This design was run with a modified .lib file in place of the original IHP SG13G2 PDK's. Gate delays, capacitances and power were changed (see the excerpt below), so these are not the results of the original IHP SG13G2. The PDK's .lef, .gds and wire RC files are unchanged.

`config.mk`:
```
export PLATFORM = ihp-sg13g2
export DESIGN_NAME = pc_seq_flat
export DESIGN_NICKNAME = d
export VERILOG_FILES = /design/src/rtl/icepic_lib_pkg.sv /design/src/rtl/pc_seq_if.sv /design/src/rtl/call_stack.sv /design/src/rtl/pc_seq.sv /design/src/flat_wrapper.sv
export SDC_FILE = /design/constraint.sdc
export NUM_CORES = 1
export LEC_CHECK = 0
export BUFFER_PORTS_ARGS = -buffer_cell sg13g2_buf_2
export CAP_MARGIN = 10
export CORE_ASPECT_RATIO = 2
export CORE_MARGIN = 35
export CORE_UTILIZATION = 50
export CTS_CLUSTER_DIAMETER = 50
export CTS_CLUSTER_SIZE = 8
export DETAILED_ROUTE_END_ITERATION = 16
export LIB_FILES = /design/modified/sg13g2_stdcell_typ_1p20V_25C.lib
export PLACE_DENSITY_LB_ADDON = 0.1
export SETUP_SLACK_MARGIN = 0.3
export SLEW_MARGIN = 5
export SYNTH_ARGS = -nofsm -noshare
export SYNTH_HDL_FRONTEND = slang
export SYNTH_HIERARCHICAL = 1
export SYNTH_SLANG_ARGS = --single-unit
```
`constraint.sdc`:
```
create_clock -name clk_in -period 1.6 [get_ports clk_in]
set_clock_uncertainty 0.15 [all_clocks]
set_input_delay 0.08 -clock clk_in [delete_from_list [all_inputs] [get_ports clk_in]]
set_output_delay 0.08 -clock clk_in [all_outputs]
set_load 0.005 [all_outputs]
```
`src/rtl/icepic_lib_pkg.sv`:
```
// icepic_lib_pkg: shared iCEPIC types for program-flow sequencing (rev 1.0).
`default_nettype none

package icepic_lib_pkg;

  localparam int STACK_DEPTH_DEFAULT = 8;
  localparam int ADDR_W_DEFAULT      = 12;

  typedef enum logic [2:0] {
    PC_OP_NEXT      = 3'd0,
    PC_OP_GOTO      = 3'd1,
    PC_OP_CALL      = 3'd2,
    PC_OP_RETURN    = 3'd3,
    PC_OP_PCL_WRITE = 3'd4,
    PC_OP_SKIP      = 3'd5
  } pc_op_t;

  // PC_UPDATE_HOLD has no arm in pc's case statement, so pc keeps its value.
  typedef enum logic [2:0] {
    PC_UPDATE_INC     = 3'd0,
    PC_UPDATE_JUMP    = 3'd1,
    PC_UPDATE_RET     = 3'd2,
    PC_UPDATE_PCL_MOD = 3'd3,
    PC_UPDATE_HOLD    = 3'd4
  } pc_update_sel_t;

endpackage

`default_nettype wire

```
`src/rtl/pc_seq_if.sv`:
```
// pc_seq_if: decoder/pc-side bus of the sequencer; flag signals exist only
// with STACK_OVF_FLAG_EN (rev 1.0).
`default_nettype none

interface pc_seq_if
  import icepic_lib_pkg::*;
#(
  parameter int ADDR_W      = ADDR_W_DEFAULT,
  parameter int STACK_DEPTH = STACK_DEPTH_DEFAULT
) ();

  localparam int DEPTH_W = $clog2(STACK_DEPTH) + 1;

  logic               op_valid_in;
  pc_op_t             op_in;
  logic               skip_cond_in;
  logic               stall_in;
  logic [ADDR_W-1:0]  pc_in;
  pc_update_sel_t     pc_sel_out;
  logic [ADDR_W-1:0]  stack_addr_out;
  logic               flush_out;
  logic [DEPTH_W-1:0] stack_depth_out;
`ifdef STACK_OVF_FLAG_EN
  logic               stack_ovf_out;
  logic               stack_unf_out;
`endif

  modport master (
    output op_valid_in, op_in, skip_cond_in, stall_in, pc_in,
    input  pc_sel_out, stack_addr_out, flush_out, stack_depth_out
`ifdef STACK_OVF_FLAG_EN
    , input stack_ovf_out, stack_unf_out
`endif
  );

  modport slave (
    input  op_valid_in, op_in, skip_cond_in, stall_in, pc_in,
    output pc_sel_out, stack_addr_out, flush_out, stack_depth_out
`ifdef STACK_OVF_FLAG_EN
    , output stack_ovf_out, stack_unf_out
`endif
  );

endinterface

`default_nettype wire

```
`src/rtl/call_stack.sv`:
```
// call_stack: circular hardware return stack with saturating depth; sticky
// overflow/underflow flags with STACK_OVF_FLAG_EN (rev 1.0).
`default_nettype none

module call_stack
  import icepic_lib_pkg::*;
#(
  parameter int STACK_DEPTH = STACK_DEPTH_DEFAULT,
  parameter int ADDR_W      = ADDR_W_DEFAULT,
  localparam int DEPTH_W    = $clog2(STACK_DEPTH) + 1
) (
  input  logic               clk_in,
  input  logic               reset_n_in,
  input  logic               push_in,
  input  logic               pop_in,
  input  logic [ADDR_W-1:0]  push_data_in,
  output logic [ADDR_W-1:0]  top_out,
  output logic [DEPTH_W-1:0] depth_out
`ifdef STACK_OVF_FLAG_EN
  , output logic             ovf_out
  , output logic             unf_out
`endif
);

  localparam int SP_W = $clog2(STACK_DEPTH);
  localparam logic [DEPTH_W-1:0] DEPTH_FULL = DEPTH_W'(STACK_DEPTH);

  logic [ADDR_W-1:0]  entry_q [STACK_DEPTH];
  logic [ADDR_W-1:0]  entry_d [STACK_DEPTH];
  logic [SP_W-1:0]    sp_q, sp_d, sp_m1;
  logic [DEPTH_W-1:0] depth_q, depth_d;

  // Pointer wraps freely; only the depth counter saturates.
  assign sp_m1     = sp_q - SP_W'(1);
  assign top_out   = entry_q[sp_m1];
  assign depth_out = depth_q;

  always_comb begin
    entry_d = entry_q;
    sp_d    = sp_q;
    depth_d = depth_q;
    if (push_in) begin
      entry_d[sp_q] = push_data_in;
      sp_d          = sp_q + SP_W'(1);
      if (depth_q != DEPTH_FULL) depth_d = depth_q + DEPTH_W'(1);
    end else if (pop_in) begin
      sp_d = sp_m1;
      if (depth_q != '0) depth_d = depth_q - DEPTH_W'(1);
    end
  end

  always_ff @(posedge clk_in or negedge reset_n_in) begin
    if (!reset_n_in) begin
      entry_q <= '{default: '0};
      sp_q    <= '0;
      depth_q <= '0;
    end else begin
      entry_q <= entry_d;
      sp_q    <= sp_d;
      depth_q <= depth_d;
    end
  end

`ifdef STACK_OVF_FLAG_EN
  logic ovf_q, ovf_d, unf_q, unf_d;

  always_comb begin
    ovf_d = ovf_q | (push_in && (depth_q == DEPTH_FULL));
    unf_d = unf_q | (pop_in && (depth_q == '0));
  end

  always_ff @(posedge clk_in or negedge reset_n_in) begin
    if (!reset_n_in) begin
      ovf_q <= 1'b0;
      unf_q <= 1'b0;
    end else begin
      ovf_q <= ovf_d;
      unf_q <= unf_d;
    end
  end

  assign ovf_out = ovf_q;
  assign unf_out = unf_q;
`endif

endmodule

`default_nettype wire

```
`src/rtl/pc_seq.sv`:
```
// pc_seq: decodes instruction flow class into the pc select, owns the return
// stack and flushes after two-cycle instructions; STACK_OVF_FLAG_EN adds flags (rev 1.0).
`default_nettype none

module pc_seq
  import icepic_lib_pkg::*;
#(
  parameter int STACK_DEPTH = STACK_DEPTH_DEFAULT,
  parameter int ADDR_W      = ADDR_W_DEFAULT
) (
  input  logic     clk_in,
  input  logic     reset_n_in,
  pc_seq_if.slave  bus
);

  localparam logic [0:0] S_EXEC  = 1'b0;
  localparam logic [0:0] S_FLUSH = 1'b1;

  logic [0:0]        state_q, state_d;
  pc_update_sel_t    sel;
  logic              push, pop;
  logic [ADDR_W-1:0] top;

  always_comb begin
    state_d = state_q;
    sel     = PC_UPDATE_HOLD;
    push    = 1'b0;
    pop     = 1'b0;
    if (!bus.stall_in) begin
      case (state_q)
        S_FLUSH: begin
          sel     = PC_UPDATE_INC;
          state_d = S_EXEC;
        end
        default: begin
          if (bus.op_valid_in) begin
            case (bus.op_in)
              PC_OP_NEXT: sel = PC_UPDATE_INC;
              PC_OP_GOTO: begin
                sel     = PC_UPDATE_JUMP;
                state_d = S_FLUSH;
              end
              PC_OP_CALL: begin
                sel     = PC_UPDATE_JUMP;
                push    = 1'b1;
                state_d = S_FLUSH;
              end
              PC_OP_RETURN: begin
                sel     = PC_UPDATE_RET;
                pop     = 1'b1;
                state_d = S_FLUSH;
              end
              PC_OP_PCL_WRITE: begin
                sel     = PC_UPDATE_PCL_MOD;
                state_d = S_FLUSH;
              end
              PC_OP_SKIP: begin
                sel = PC_UPDATE_INC;
                if (bus.skip_cond_in) state_d = S_FLUSH;
              end
              default: sel = PC_UPDATE_HOLD;
            endcase
          end
        end
      endcase
    end
  end

  always_ff @(posedge clk_in or negedge reset_n_in) begin
    if (!reset_n_in) state_q <= S_EXEC;
    else             state_q <= state_d;
  end

  // Select depends on live inputs, so it is forced to HOLD while reset is held.
  assign bus.pc_sel_out     = reset_n_in ? sel : PC_UPDATE_HOLD;
  assign bus.flush_out      = reset_n_in && (state_q == S_FLUSH);
  assign bus.stack_addr_out = reset_n_in ? top : '0;

  call_stack #(
    .STACK_DEPTH (STACK_DEPTH),
    .ADDR_W      (ADDR_W)
  ) u_stack (
    .clk_in       (clk_in),
    .reset_n_in   (reset_n_in),
    .push_in      (push),
    .pop_in       (pop),
    .push_data_in (bus.pc_in),
    .top_out      (top),
    .depth_out    (bus.stack_depth_out)
`ifdef STACK_OVF_FLAG_EN
    , .ovf_out    (bus.stack_ovf_out)
    , .unf_out    (bus.stack_unf_out)
`endif
  );

endmodule

`default_nettype wire
```
`src/flat_wrapper.sv`:
```
// flat-port wrapper written by rule: the top's interface ports become plain ports
module pc_seq_flat import icepic_lib_pkg::*;
#(
  parameter int STACK_DEPTH = STACK_DEPTH_DEFAULT,
  parameter int ADDR_W      = ADDR_W_DEFAULT
)
  (clk_in, reset_n_in, bus_op_valid_in, bus_op_in, bus_skip_cond_in, bus_stall_in, bus_pc_in, bus_pc_sel_out, bus_stack_addr_out, bus_flush_out, bus_stack_depth_out);
  pc_seq_if #(.ADDR_W(ADDR_W), .STACK_DEPTH(STACK_DEPTH)) bus_i ();
  input  logic clk_in;
  input  logic reset_n_in;
  input wire logic [$bits(bus_i.op_valid_in)-1:0] bus_op_valid_in;
  input wire logic [$bits(bus_i.op_in)-1:0] bus_op_in;
  input wire logic [$bits(bus_i.skip_cond_in)-1:0] bus_skip_cond_in;
  input wire logic [$bits(bus_i.stall_in)-1:0] bus_stall_in;
  input wire logic [$bits(bus_i.pc_in)-1:0] bus_pc_in;
  output wire logic [$bits(bus_i.pc_sel_out)-1:0] bus_pc_sel_out;
  output wire logic [$bits(bus_i.stack_addr_out)-1:0] bus_stack_addr_out;
  output wire logic [$bits(bus_i.flush_out)-1:0] bus_flush_out;
  output wire logic [$bits(bus_i.stack_depth_out)-1:0] bus_stack_depth_out;
  assign bus_i.op_valid_in = bus_op_valid_in;
  assign bus_i.op_in = bus_op_in;
  assign bus_i.skip_cond_in = bus_skip_cond_in;
  assign bus_i.stall_in = bus_stall_in;
  assign bus_i.pc_in = bus_pc_in;
  assign bus_pc_sel_out = bus_i.pc_sel_out;
  assign bus_stack_addr_out = bus_i.stack_addr_out;
  assign bus_flush_out = bus_i.flush_out;
  assign bus_stack_depth_out = bus_i.stack_depth_out;
  pc_seq #(.STACK_DEPTH(STACK_DEPTH), .ADDR_W(ADDR_W)) u_core (.clk_in(clk_in), .reset_n_in(reset_n_in), .bus(bus_i));
endmodule
```
`ihp-sg13g2_excerpts/config.mk`:
```
# From ihp-sg13g2/config.mk (excerpt)
# A value set with ?= is a default, which the design's own settings replace.
export DONT_USE_CELLS += \
sg13g2_lgcp_1 \
sg13g2_sighold \
sg13g2_slgcp_1 \
sg13g2_dfrbp_2
export IO_PLACER_V ?= Metal2
export IO_PLACER_H ?= Metal3
export CORE_MARGIN ?= 17.5
export PLACE_DENSITY ?= 0.65
export MIN_ROUTING_LAYER    ?= Metal2
export MAX_ROUTING_LAYER    ?= Metal5
```
`ihp-sg13g2_excerpts/tech.lef`:
```
# From ihp-sg13g2/lef/sg13g2_tech.lef (excerpt)
LAYER Metal1
  TYPE ROUTING ;
  DIRECTION HORIZONTAL ;
  PITCH 0.42 ;
  WIDTH 0.16 ;
END Metal1
LAYER Metal2
  TYPE ROUTING ;
  DIRECTION VERTICAL ;
  PITCH 0.48 ;
  WIDTH 0.20 ;
END Metal2
LAYER Metal3
  TYPE ROUTING ;
  DIRECTION HORIZONTAL ;
  PITCH 0.42 ;
  WIDTH 0.20 ;
END Metal3
LAYER Metal4
  TYPE ROUTING ;
  DIRECTION VERTICAL ;
  PITCH 0.48 ;
  WIDTH 0.20 ;
END Metal4
LAYER Metal5
  TYPE ROUTING ;
  DIRECTION HORIZONTAL ;
  PITCH 0.42 ;
  WIDTH 0.20 ;
END Metal5
# From ihp-sg13g2/lef/sg13g2_stdcell.lef (excerpt)
SITE CoreSite
  CLASS CORE ;
  SIZE 0.48 BY 3.78 ;
END CoreSite
```
`ihp-sg13g2_excerpts/setRC.tcl`:
```
# From ihp-sg13g2/setRC.tcl (excerpt)
# kohm/um and pF/um, for estimates until the routed wires are extracted.
set_layer_rc -layer Metal2 -resistance 2.53519E-03 -capacitance 1.69121E-04
set_layer_rc -layer Metal3 -resistance 1.54329E-03 -capacitance 1.82832E-04
set_layer_rc -layer Metal4 -resistance 6.31424E-04 -capacitance 1.66454E-04
set_layer_rc -layer Metal5 -resistance 6.84051E-04 -capacitance 8.57431E-05
set_wire_rc -signal -resistance 2.07259E-03 -capacitance 1.73072E-04
set_wire_rc -clock -resistance 2.48603E-03 -capacitance 1.44812E-04
```
`ihp-sg13g2_excerpts/modified/cells.lib`:
```
/* modified .lib (not the original values) */
/* Excerpt of the modified library that the flow read. Cells: for some kinds of gate, the type with
   the most total area after synthesis. Some cells of the worst setup path after layout are
   included. Some of that path's arcs have their delay table, with only the index points near the
   path's slews and loads. Where several tables fit an arc's edges, the slowest sets its delay;
   tables that set no delay on this path are left out. The other tables are samples, cut to their
   first index points. Other cells, attributes and tables are omitted. */
/* /design/modified/sg13g2_stdcell_typ_1p20V_25C.lib (modified) */
library (sg13g2_stdcell_typ_1p20V_25C) {
  delay_model : table_lookup;
  capacitive_load_unit (1,pf);
  leakage_power_unit : "1pW";
  time_unit : "1ns";
  voltage_unit : "1V";
  input_threshold_pct_fall : 50;
  input_threshold_pct_rise : 50;
  nom_voltage : 1.2;
  output_threshold_pct_fall : 50;
  output_threshold_pct_rise : 50;
  slew_lower_threshold_pct_fall : 20;
  slew_lower_threshold_pct_rise : 20;
  slew_upper_threshold_pct_fall : 80;
  slew_upper_threshold_pct_rise : 80;
  power_lut_template (POWER_7x7ds1) {
    variable_1 : input_transition_time;
    variable_2 : total_output_net_capacitance;
  }
  lu_table_template (TIMING_DELAY_7x7ds1) {
    variable_1 : input_net_transition;
    variable_2 : total_output_net_capacitance;
  }
  power_lut_template (passive_POWER_7x1ds1) {
    variable_1 : input_transition_time;
  }
  cell (sg13g2_a21oi_1) {
    area : 9.072;
    pin (Y) {
      direction : "output";
      function : "!((A1*A2)+B1)";
      timing () {
        related_pin : "A1";
        timing_sense : negative_unate;
        timing_type : combinational;
        cell_fall (TIMING_DELAY_7x7ds1) {
          index_1 ("0.174, 0.3294");
          index_2 ("0.001, 0.0234");
          values ( \
            "0.102502, 0.251618", \
            "0.132307, 0.320667" \
          );
        }
      }
    }
    pin (A1) {
      direction : "input";
      capacitance : 0.0044606;
    }
    pin (A2) {
      direction : "input";
      capacitance : 0.00451325;
    }
    pin (B1) {
      direction : "input";
      capacitance : 0.00425987;
    }
  }
  cell (sg13g2_a221oi_1) {
    area : 14.5152;
    cell_leakage_power : 301.505;
    pin (Y) {
      direction : "output";
      function : "!((A1*A2)+(B1*B2)+C1)";
    }
    pin (A1) {
      direction : "input";
      capacitance : 0.00439049;
    }
    pin (A2) {
      direction : "input";
      capacitance : 0.00444366;
    }
    pin (B1) {
      direction : "input";
      capacitance : 0.0043283;
    }
    pin (B2) {
      direction : "input";
      capacitance : 0.00447047;
    }
    pin (C1) {
      direction : "input";
      capacitance : 0.00422673;
    }
  }
  cell (sg13g2_and2_1) {
    area : 9.072;
    cell_leakage_power : 191.278;
    pin (X) {
      direction : "output";
      function : "(A*B)";
      timing () {
        related_pin : "B";
        timing_sense : positive_unate;
        timing_type : combinational;
        cell_fall (TIMING_DELAY_7x7ds1) {
          index_1 ("0.0186, 0.0966");
          index_2 ("0.001, 0.0234");
          values ( \
            "0.0614448, 0.117965", \
            "0.0973659, 0.155017" \
          );
        }
      }
    }
    pin (A) {
      direction : "input";
      capacitance : 0.00325448;
    }
    pin (B) {
      direction : "input";
      capacitance : 0.00324623;
    }
  }
  cell (sg13g2_buf_2) {
    area : 9.072;
    pin (X) {
      direction : "output";
      function : "A";
      timing () {
        related_pin : "A";
        timing_sense : positive_unate;
        timing_type : combinational;
        cell_fall (TIMING_DELAY_7x7ds1) {
          index_1 ("0.0186, 0.0966");
          index_2 ("0.001, 0.0468");
          values ( \
            "0.0750887, 0.150759", \
            "0.119714, 0.196983" \
          );
        }
      }
    }
    pin (A) {
      direction : "input";
      capacitance : 0.00267165;
    }
  }
  cell (sg13g2_buf_8) {
    area : 23.5872;
    cell_leakage_power : 962.839;
    pin (X) {
      direction : "output";
      function : "A";
      timing () {
        related_pin : "A";
        timing_sense : positive_unate;
        timing_type : combinational;
        cell_rise (TIMING_DELAY_7x7ds1) {
          index_1 ("0.0966, 0.174, 0.3294");
          index_2 ("0.001, 0.1872");
          values ( \
            "0.115225, 0.206265", \
            "0.145479, 0.238935", \
            "0.189228, 0.288173" \
          );
        }
      }
      internal_power () {
        related_pin : "A";
        rise_power (POWER_7x7ds1) {
          index_1 ("0.0186, 0.0966, 0.174");
          index_2 ("0.001, 0.1872");
          values ( \
            "0.0424419, 0.0472959", \
            "0.0416058, 0.0449647", \
            "0.0421283, 0.0442617" \
          );
        }
      }
    }
    pin (A) {
      direction : "input";
      capacitance : 0.0087371;
    }
  }
  cell (sg13g2_dfrbpq_1) {
    area : 48.9888;
    cell_leakage_power : 816.826;
    pin (Q) {
      direction : "output";
      function : "IQ";
    }
    pin (CLK) {
      direction : "input";
      capacitance : 0.00282507;
      internal_power () {
        rise_power (passive_POWER_7x1ds1) {
          index_1 ("0.0186, 0.0966");
          values ( \
            "0.00894791, 0.00863501" \
          );
        }
      }
    }
    pin (D) {
      direction : "input";
      capacitance : 0.00144801;
    }
    pin (RESET_B) {
      direction : "input";
      capacitance : 0.00518839;
    }
    ff (IQ,IQN) {
      clear : "RESET_B'";
      clocked_on : "CLK";
      next_state : "D";
    }
  }
  cell (sg13g2_dfrbpq_2) {
    area : 50.8032;
    pin (Q) {
      direction : "output";
      function : "IQ";
      timing () {
        related_pin : "CLK";
        timing_sense : non_unate;
        timing_type : rising_edge;
        cell_rise (TIMING_DELAY_7x7ds1) {
          index_1 ("0.0186, 0.0966");
          index_2 ("0.001, 0.0468, 0.078");
          values ( \
            "0.142357, 0.203358, 0.240383", \
            "0.174274, 0.235267, 0.272264" \
          );
        }
      }
    }
    pin (CLK) {
      direction : "input";
      capacitance : 0.00283464;
    }
    pin (D) {
      direction : "input";
      capacitance : 0.00145175;
    }
    pin (RESET_B) {
      direction : "input";
      capacitance : 0.00523333;
    }
    ff (IQ,IQN) {
      clear : "RESET_B'";
      clocked_on : "CLK";
      next_state : "D";
    }
  }
  cell (sg13g2_inv_1) {
    area : 5.4432;
    cell_leakage_power : 66.1534;
    pin (Y) {
      direction : "output";
      function : "!(A)";
      timing () {
        related_pin : "A";
        timing_sense : negative_unate;
        timing_type : combinational;
        cell_rise (TIMING_DELAY_7x7ds1) {
          index_1 ("0.0186, 0.0966, 0.174");
          index_2 ("0.001, 0.0234");
          values ( \
            "0.0197421, 0.081501", \
            "0.0382401, 0.122284", \
            "0.0474809, 0.154589" \
          );
        }
      }
    }
    pin (A) {
      direction : "input";
      capacitance : 0.00364166;
    }
  }
  cell (sg13g2_mux2_1) {
    area : 18.144;
    cell_leakage_power : 325.167;
    pin (X) {
      direction : "output";
      function : "(!S*A0)+(S*A1)";
      timing () {
        related_pin : "S";
        timing_sense : negative_unate;
        timing_type : combinational;
        when : "(A0 * !A1)";
        cell_fall (TIMING_DELAY_7x7ds1) {
          index_1 ("0.0186, 0.0966");
          index_2 ("0.001, 0.0234");
          values ( \
            "0.103955, 0.153513", \
            "0.128994, 0.178498" \
          );
        }
      }
      internal_power () {
        related_pin : "S";
        rise_power (POWER_7x7ds1) {
          index_1 ("0.0186, 0.0966, 0.174");
          index_2 ("0.001, 0.0234");
          values ( \
            "0.010166, 0.0105923", \
            "0.0100637, 0.0104683", \
            "0.0100287, 0.0103541" \
          );
        }
      }
    }
    pin (A0) {
      direction : "input";
      capacitance : 0.00283616;
    }
    pin (A1) {
      direction : "input";
      capacitance : 0.0029423;
    }
    pin (S) {
      direction : "input";
      capacitance : 0.00515132;
    }
  }
  cell (sg13g2_nand2_1) {
    area : 7.2576;
    cell_leakage_power : 103.182;
    pin (Y) {
      direction : "output";
      function : "!(A*B)";
      timing () {
        related_pin : "A";
        timing_sense : negative_unate;
        timing_type : combinational;
        cell_rise (TIMING_DELAY_7x7ds1) {
          index_1 ("0.0186, 0.0966, 0.174");
          index_2 ("0.001, 0.0234");
          values ( \
            "0.0240811, 0.0920719", \
            "0.0463279, 0.137284", \
            "0.0574301, 0.173106" \
          );
        }
      }
    }
    pin (A) {
      direction : "input";
      capacitance : 0.0043289;
    }
    pin (B) {
      direction : "input";
      capacitance : 0.00446718;
    }
  }
  cell (sg13g2_nor2b_1) {
    area : 9.072;
    cell_leakage_power : 148.494;
    pin (Y) {
      direction : "output";
      function : "!(A+!B_N)";
      timing () {
        related_pin : "A";
        timing_sense : negative_unate;
        timing_type : combinational;
        cell_rise (TIMING_DELAY_7x7ds1) {
          index_1 ("0.0186, 0.0966");
          index_2 ("0.001, 0.0234");
          values ( \
            "0.028964, 0.137832", \
            "0.0477684, 0.166755" \
          );
        }
      }
    }
    pin (A) {
      direction : "input";
      capacitance : 0.00426828;
    }
    pin (B_N) {
      direction : "input";
      capacitance : 0.00330826;
    }
  }
  cell (sg13g2_o21ai_1) {
    area : 9.072;
    cell_leakage_power : 169.698;
    pin (Y) {
      direction : "output";
      function : "!((A1+A2)*B1)";
      timing () {
        related_pin : "A1";
        timing_sense : negative_unate;
        timing_type : combinational;
        cell_rise (TIMING_DELAY_7x7ds1) {
          index_1 ("0.0186, 0.0966, 0.174");
          index_2 ("0.001, 0.0234, 0.039");
          values ( \
            "0.0574837, 0.192319, 0.284646", \
            "0.0819995, 0.220188, 0.312758", \
            "0.0979402, 0.244038, 0.336947" \
          );
        }
      }
    }
    pin (A1) {
      direction : "input";
      capacitance : 0.00343898;
    }
    pin (A2) {
      direction : "input";
      capacitance : 0.00340741;
    }
    pin (B1) {
      direction : "input";
      capacitance : 0.00327382;
    }
  }
  cell (sg13g2_or2_1) {
    area : 9.072;
    cell_leakage_power : 199.917;
    pin (X) {
      direction : "output";
      function : "(A+B)";
      timing () {
        related_pin : "A";
        timing_sense : positive_unate;
        timing_type : combinational;
        cell_rise (TIMING_DELAY_7x7ds1) {
          index_1 ("0.0186, 0.0966");
          index_2 ("0.001, 0.0234, 0.039");
          values ( \
            "0.045657, 0.0990962, 0.134277", \
            "0.0757596, 0.129623, 0.164846" \
          );
        }
      }
    }
    pin (A) {
      direction : "input";
      capacitance : 0.00281437;
    }
    pin (B) {
      direction : "input";
      capacitance : 0.00261872;
    }
  }
  cell (sg13g2_xnor2_1) {
    area : 14.5152;
    cell_leakage_power : 190.872;
    pin (Y) {
      direction : "output";
      function : "!(A^B)";
      timing () {
        related_pin : "A";
        timing_sense : non_unate;
        timing_type : combinational;
        cell_rise (TIMING_DELAY_7x7ds1) {
          index_1 ("0.0186, 0.0966, 0.174");
          index_2 ("0.001, 0.0234");
          values ( \
            "0.041885, 0.14354", \
            "0.0630921, 0.168309", \
            "0.0762663, 0.189703" \
          );
        }
      }
    }
    pin (A) {
      direction : "input";
      capacitance : 0.00775807;
    }
    pin (B) {
      direction : "input";
      capacitance : 0.00702187;
    }
  }
}
```
(results with the modified .lib)
======== The excerpt's cells in the synthesized netlist ========
cells by type
  cell type         count  area of all instances (µm²)
  dfrbpq_1          104    5,094.8
  mux2_1            109    1,977.7
  buf_8             8      188.7
  a221oi_1          10     145.2
  and2_1            15     136.1
  a21oi_1           13     117.9
  nor2b_1           12     108.9
  xnor2_1           5      72.6
  buf_2             6      54.4
  nand2_1           7      50.8
  o21ai_1           5      45.4
  inv_1             8      43.5
  or2_1             3      27.2
  other types (20)  86     1,375.2
  total             391    9,438.4

======== Slew, load and delay along the final worst setup path ========
Extracted parasitics: loads include the wires, and delays are computed at the effective capacitance, not at the whole load.
launch
  path type ............................... reg2out
  launch clock arrival .................... 0.3801 ns
arc by arc
  cell type  timing arc  transitions  wire delay to the input (ns)  input slew (ns)  load (pF)  arc delay (ns)
  dfrbpq_2   CLK->Q      rise->rise   0.0000                        0.0391           0.0568     0.2229
  buf_8      A->X        rise->rise   0.0013                        0.1037           0.0270     0.1307
  mux2_1     S->X        rise->fall   0.0002                        0.0370           0.0084     0.1262
  a221oi_1   B2->Y       fall->rise   0.0001                        0.0367           0.0104     0.2338
  a21oi_1    A1->Y       rise->fall   0.0002                        0.2258           0.0049     0.1409
  and2_1     B->X        fall->fall   0.0000                        0.0964           0.0031     0.1026
  buf_2      A->X        fall->fall   0.0000                        0.0247           0.0089     0.0916
end of the path
  arrival ................................. 1.4305 ns
  data required time ...................... 1.3700 ns
  path slack .............................. -0.0605 ns

(results with the modified .lib)
==> results_dict.tcl <==
set metrics [dict create \
    powerDensity_nw_per_um2 768 \
    fin_crit_ns 1.66 \
    dp_hpwl_mm 12.4 \
    start_kind "flip-flop" \
    count_leader_synth "sg13g2_mux2_1" \
    placement.io_buffers 39 \
    clock_tree.buffer_depth 2 \
    yosys.cell_types.count 33 \
    min_path_type "input port to async pin" \
    synth_area_um2 9440 \
    crit_path_max_incr_delay_ns 0.23 \
    syn-mean-instance-area_um2 24.1 \
    clock_latency_ns 0.38 \
    grt_usage_pct 5.42 \
    max_slew.worst_pin.slew_ns 0.307 \
    place_worst_setup_slack_ns 0.0492 \
    ir_worst_vdd_v 0.00768 \
    remaining_routing_drc_violations 0 \
    outcome "finished with violations" \
    setup_total_negative_slack_ns -1.11 \
    syn_to_final_growth_pct 27.1 \
    critical_path_data_required_time_ns 1.37 \
    final_max_tran_viols 0 \
    synthesis.nets 411 \
    gr-total-overflow 0 \
    netlist.area_leader.share_pct 54.0 \
    ratio_of_cells_with_drive_above_1_in_the_final_layout_pct 29.4 \
    crit_slowest_cell "sg13g2_a221oi_1" \
    hold_violations 0 \
    yosysWarnings 5 \
    detailroute.via_count 3423 \
    timing.slew.headroom_pct 87.8 \
    grt_max_degree 17 \
    worst_hold_slack_ns 0.0334 \
    setup.worst_path.end_class "output pin" \
    fin_nets 551 \
    tap_cells 0 \
    routed_wirelength_mm 17.5 \
    cts_max_level 4 \
    numCtsBuffers 17 \
    cts_tree "done" \
    fillerInstances 802 \
    fanout_violations 1 \
    detail-route-antenna-nets 0 \
    layout_setup_ws_ns -0.0605 \
    postSynth.topFlopCell "sg13g2_dfrbpq_1" \
    worstPathMaxFanout 5 \
    regToRegStartpoint "u_core/state_q" \
    design.portCount 40 \
    initial_antenna_violation_count 0 \
    clk_pin_slew_ns 0.04 \
    report.final.setup_viol 53 \
    post_synth_main_area_contributors "sg13g2_dfrbpq_1, sg13g2_mux2_1, sg13g2_mux4_1" \
    route.detailed.vias_per_inst 6.37 \
    grt_pass1_wl_mm 26.7 \
    cap_viol_max_count 0 \
    rsz0062_at_grt "yes" \
    critical_path.n_buffers_inverters 2 \
    synth-seq-cells 104 \
    die_y_um 264 \
    start_util_pct 51.5 \
    number_of_detailed_route_iterations_in_the_first_pass 6 \
    synthCells 391 \
    drt-initial-drc-count 154 \
    fin_crit_sh_pct 104 \
    seq_area_frac_synth_pct 54.0 \
    chipWidth_um 167 \
    layout.cell_area.non_filler_um2 12000 \
    post_drt_wl_per_cell_um 32.5 \
    ctsRootBufferMaster "sg13g2_buf_8" \
    die-area_um2 44200 \
    cts.sink_count 104 \
    post_synth_most_frequent_cells "sg13g2_mux2_1, sg13g2_dfrbpq_1, sg13g2_mux4_1, sg13g2_and2_1" \
    timing.critical_path.max_delay_family "compound AO/OA/AOI/OAI gates" \
    placementRows 50 \
    synth_top_area_cell "sg13g2_dfrbpq_1" \
    placeableCoreArea_um2 18300 \
    leakage_nw 733 \
    violated_checks "fanout limit, setup timing" \
    fmax_mhz 602 \
    worstPathCellList "buf_8, mux2_1, a221oi_1, a21oi_1, and2_1, buf_2" \
    placed_cell_area_um2 9860 \
    cp_data_arrival_time_ns 1.43 \
    worst_setup_path_startpoint "u_core/u_stack/sp_q[1]" \
    gp_congestion 0.512 \
    criticalPathCategory "flip-flop to output pin" \
    n_antenna_cell 0 \
    grt_pass1_vias 3735 \
]
## flip-flops by register name, indices dropped and copies added (netlist names)
| register | cells |
|---|---|
| u_core/u_stack/sp_q | 3 |
| u_core/u_stack/entry_q | 96 |
| u_core/u_stack/depth_out | 4 |
| u_core/state_q | 1 |
## kinds of logic (layout without fill, tap and decap cells)
group	Yosys count	count (layout)	synth area share (%)
AO/OA/AOI/OAI	32	32	3.73
buffers and inverters	47	193	6.17
multiplexers	126	126	27.6
flip-flops	104	104	54.0
XOR/XNOR	6	6	0.923
AND/OR/NAND/NOR	76	76	7.57
## timing repair
action	in CTS	in global routing
endpoints found under the setup margin	114	117
pin swaps	20	9
gates cloned	0	0
setup buffers	27	6
hold buffers	16	5
resized for setup	79	25
endpoints found under the hold margin	100	1
## area by class of cell
| cell class | instances | area [um^2] | share of cell area [%] |
|---|---|---|---|
| clock buffer | 25 | 822 | 6.85 |
| sequential | 104 | 5100 | 42.5 |
| timing repair buffer | 159 | 2170 | 18.1 |
| multi-input combinational | 240 | 3850 | 32.1 |
| inverter | 9 | 59.9 | 0.499 |
## power breakdown
| part | internal (mW) | switching, mW |
|---|---|---|
| registers | 3.53 | 0.289 |
| logic | 1.76 | 1.03 |
| clock network | 1.85 | 0.763 |
| total | 7.14 | 2.08 |
## placed cells by master (no fill, tap or decap)
cell type | netlist | routed
sg13g2_mux4_1 | 16 | 16
sg13g2_nor3_2 | 3 | 9
sg13g2_and4_1 | 1 | 1
sg13g2_buf_1 | 13 | 38
sg13g2_nor4_2 | 0 | 1
sg13g2_nand2b_1 | 5 | 5
sg13g2_buf_8 | 8 | 32
sg13g2_dlygate4sd2_1 | 0 | 2
sg13g2_nor2b_2 | 0 | 2
sg13g2_mux2_2 | 1 | 1
sg13g2_or2_1 | 3 | 3
sg13g2_xor2_1 | 1 | 1
sg13g2_a21oi_2 | 0 | 3
sg13g2_nand2b_2 | 1 | 1
sg13g2_dfrbpq_2 | 0 | 4
sg13g2_a22oi_1 | 4 | 4
sg13g2_and2_1 | 15 | 15
sg13g2_inv_1 | 8 | 7
sg13g2_nor2b_1 | 12 | 10
sg13g2_o21ai_1 | 5 | 5
sg13g2_xnor2_1 | 5 | 5
sg13g2_nand3b_1 | 2 | 2
sg13g2_a21oi_1 | 13 | 10
sg13g2_nand3_1 | 1 | 1
sg13g2_dfrbpq_1 | 104 | 100
sg13g2_dlygate4sd3_1 | 0 | 19
sg13g2_nand2_2 | 1 | 3
sg13g2_nor2_1 | 11 | 10
sg13g2_nand2_1 | 7 | 5
sg13g2_buf_16 | 1 | 20
sg13g2_buf_4 | 10 | 9
sg13g2_mux2_1 | 109 | 109
sg13g2_or3_1 | 1 | 1
sg13g2_buf_2 | 6 | 64
sg13g2_nor2_2 | 6 | 7
sg13g2_a221oi_1 | 10 | 10
sg13g2_inv_4 | 1 | 2
## per-layer routing
metal   GRT usage, %  wire, um  vias to the layer above
Metal1             -         -                     1790
Metal4         0.111       236                        0
Metal3          8.37      7450                       41
Metal2          13.8      9760                     1592
Metal5             0         0                        -
## worst register-to-register path: cells and delay by family (launching register included)
kind / cells / stage delay (ns)
AND/OR/NAND/NOR: 6 / 0.57
flip-flops: 1 / 0.16
AO/OA/AOI/OAI: 1 / 0.10
buffers and inverters: 3 / 0.34
## final timing paths
| check | endpoint | slack (ns) | cells after the start |
|---|---|---|---|
| min in group clk_in | u_core/state_q | 0.06 | 4 |
| max | bus_stack_addr_out[4] | -0.06 | 6 |
| max in group asynchronous | u_core/u_stack/entry_q[50] | 0.77 | 3 |
| max reg2reg | u_core/u_stack/depth_out[3] | 0.18 | 10 |
| min | u_core/u_stack/entry_q[68] | 0.03 | 2 |
| min reg2reg | u_core/u_stack/entry_q[83] | 0.11 | 1 |
## through the flow
stage               util (%)  total power, mW  std cells
detailed placement      53.8             6.15        458
finish                  65.5             9.22        537
global route            65.5             9.59        537
global placement        53.8             6.11        458
floorplan                  -             5.71        391
CTS                     63.8             9.21        526
(Power assumes the default switching activity.)
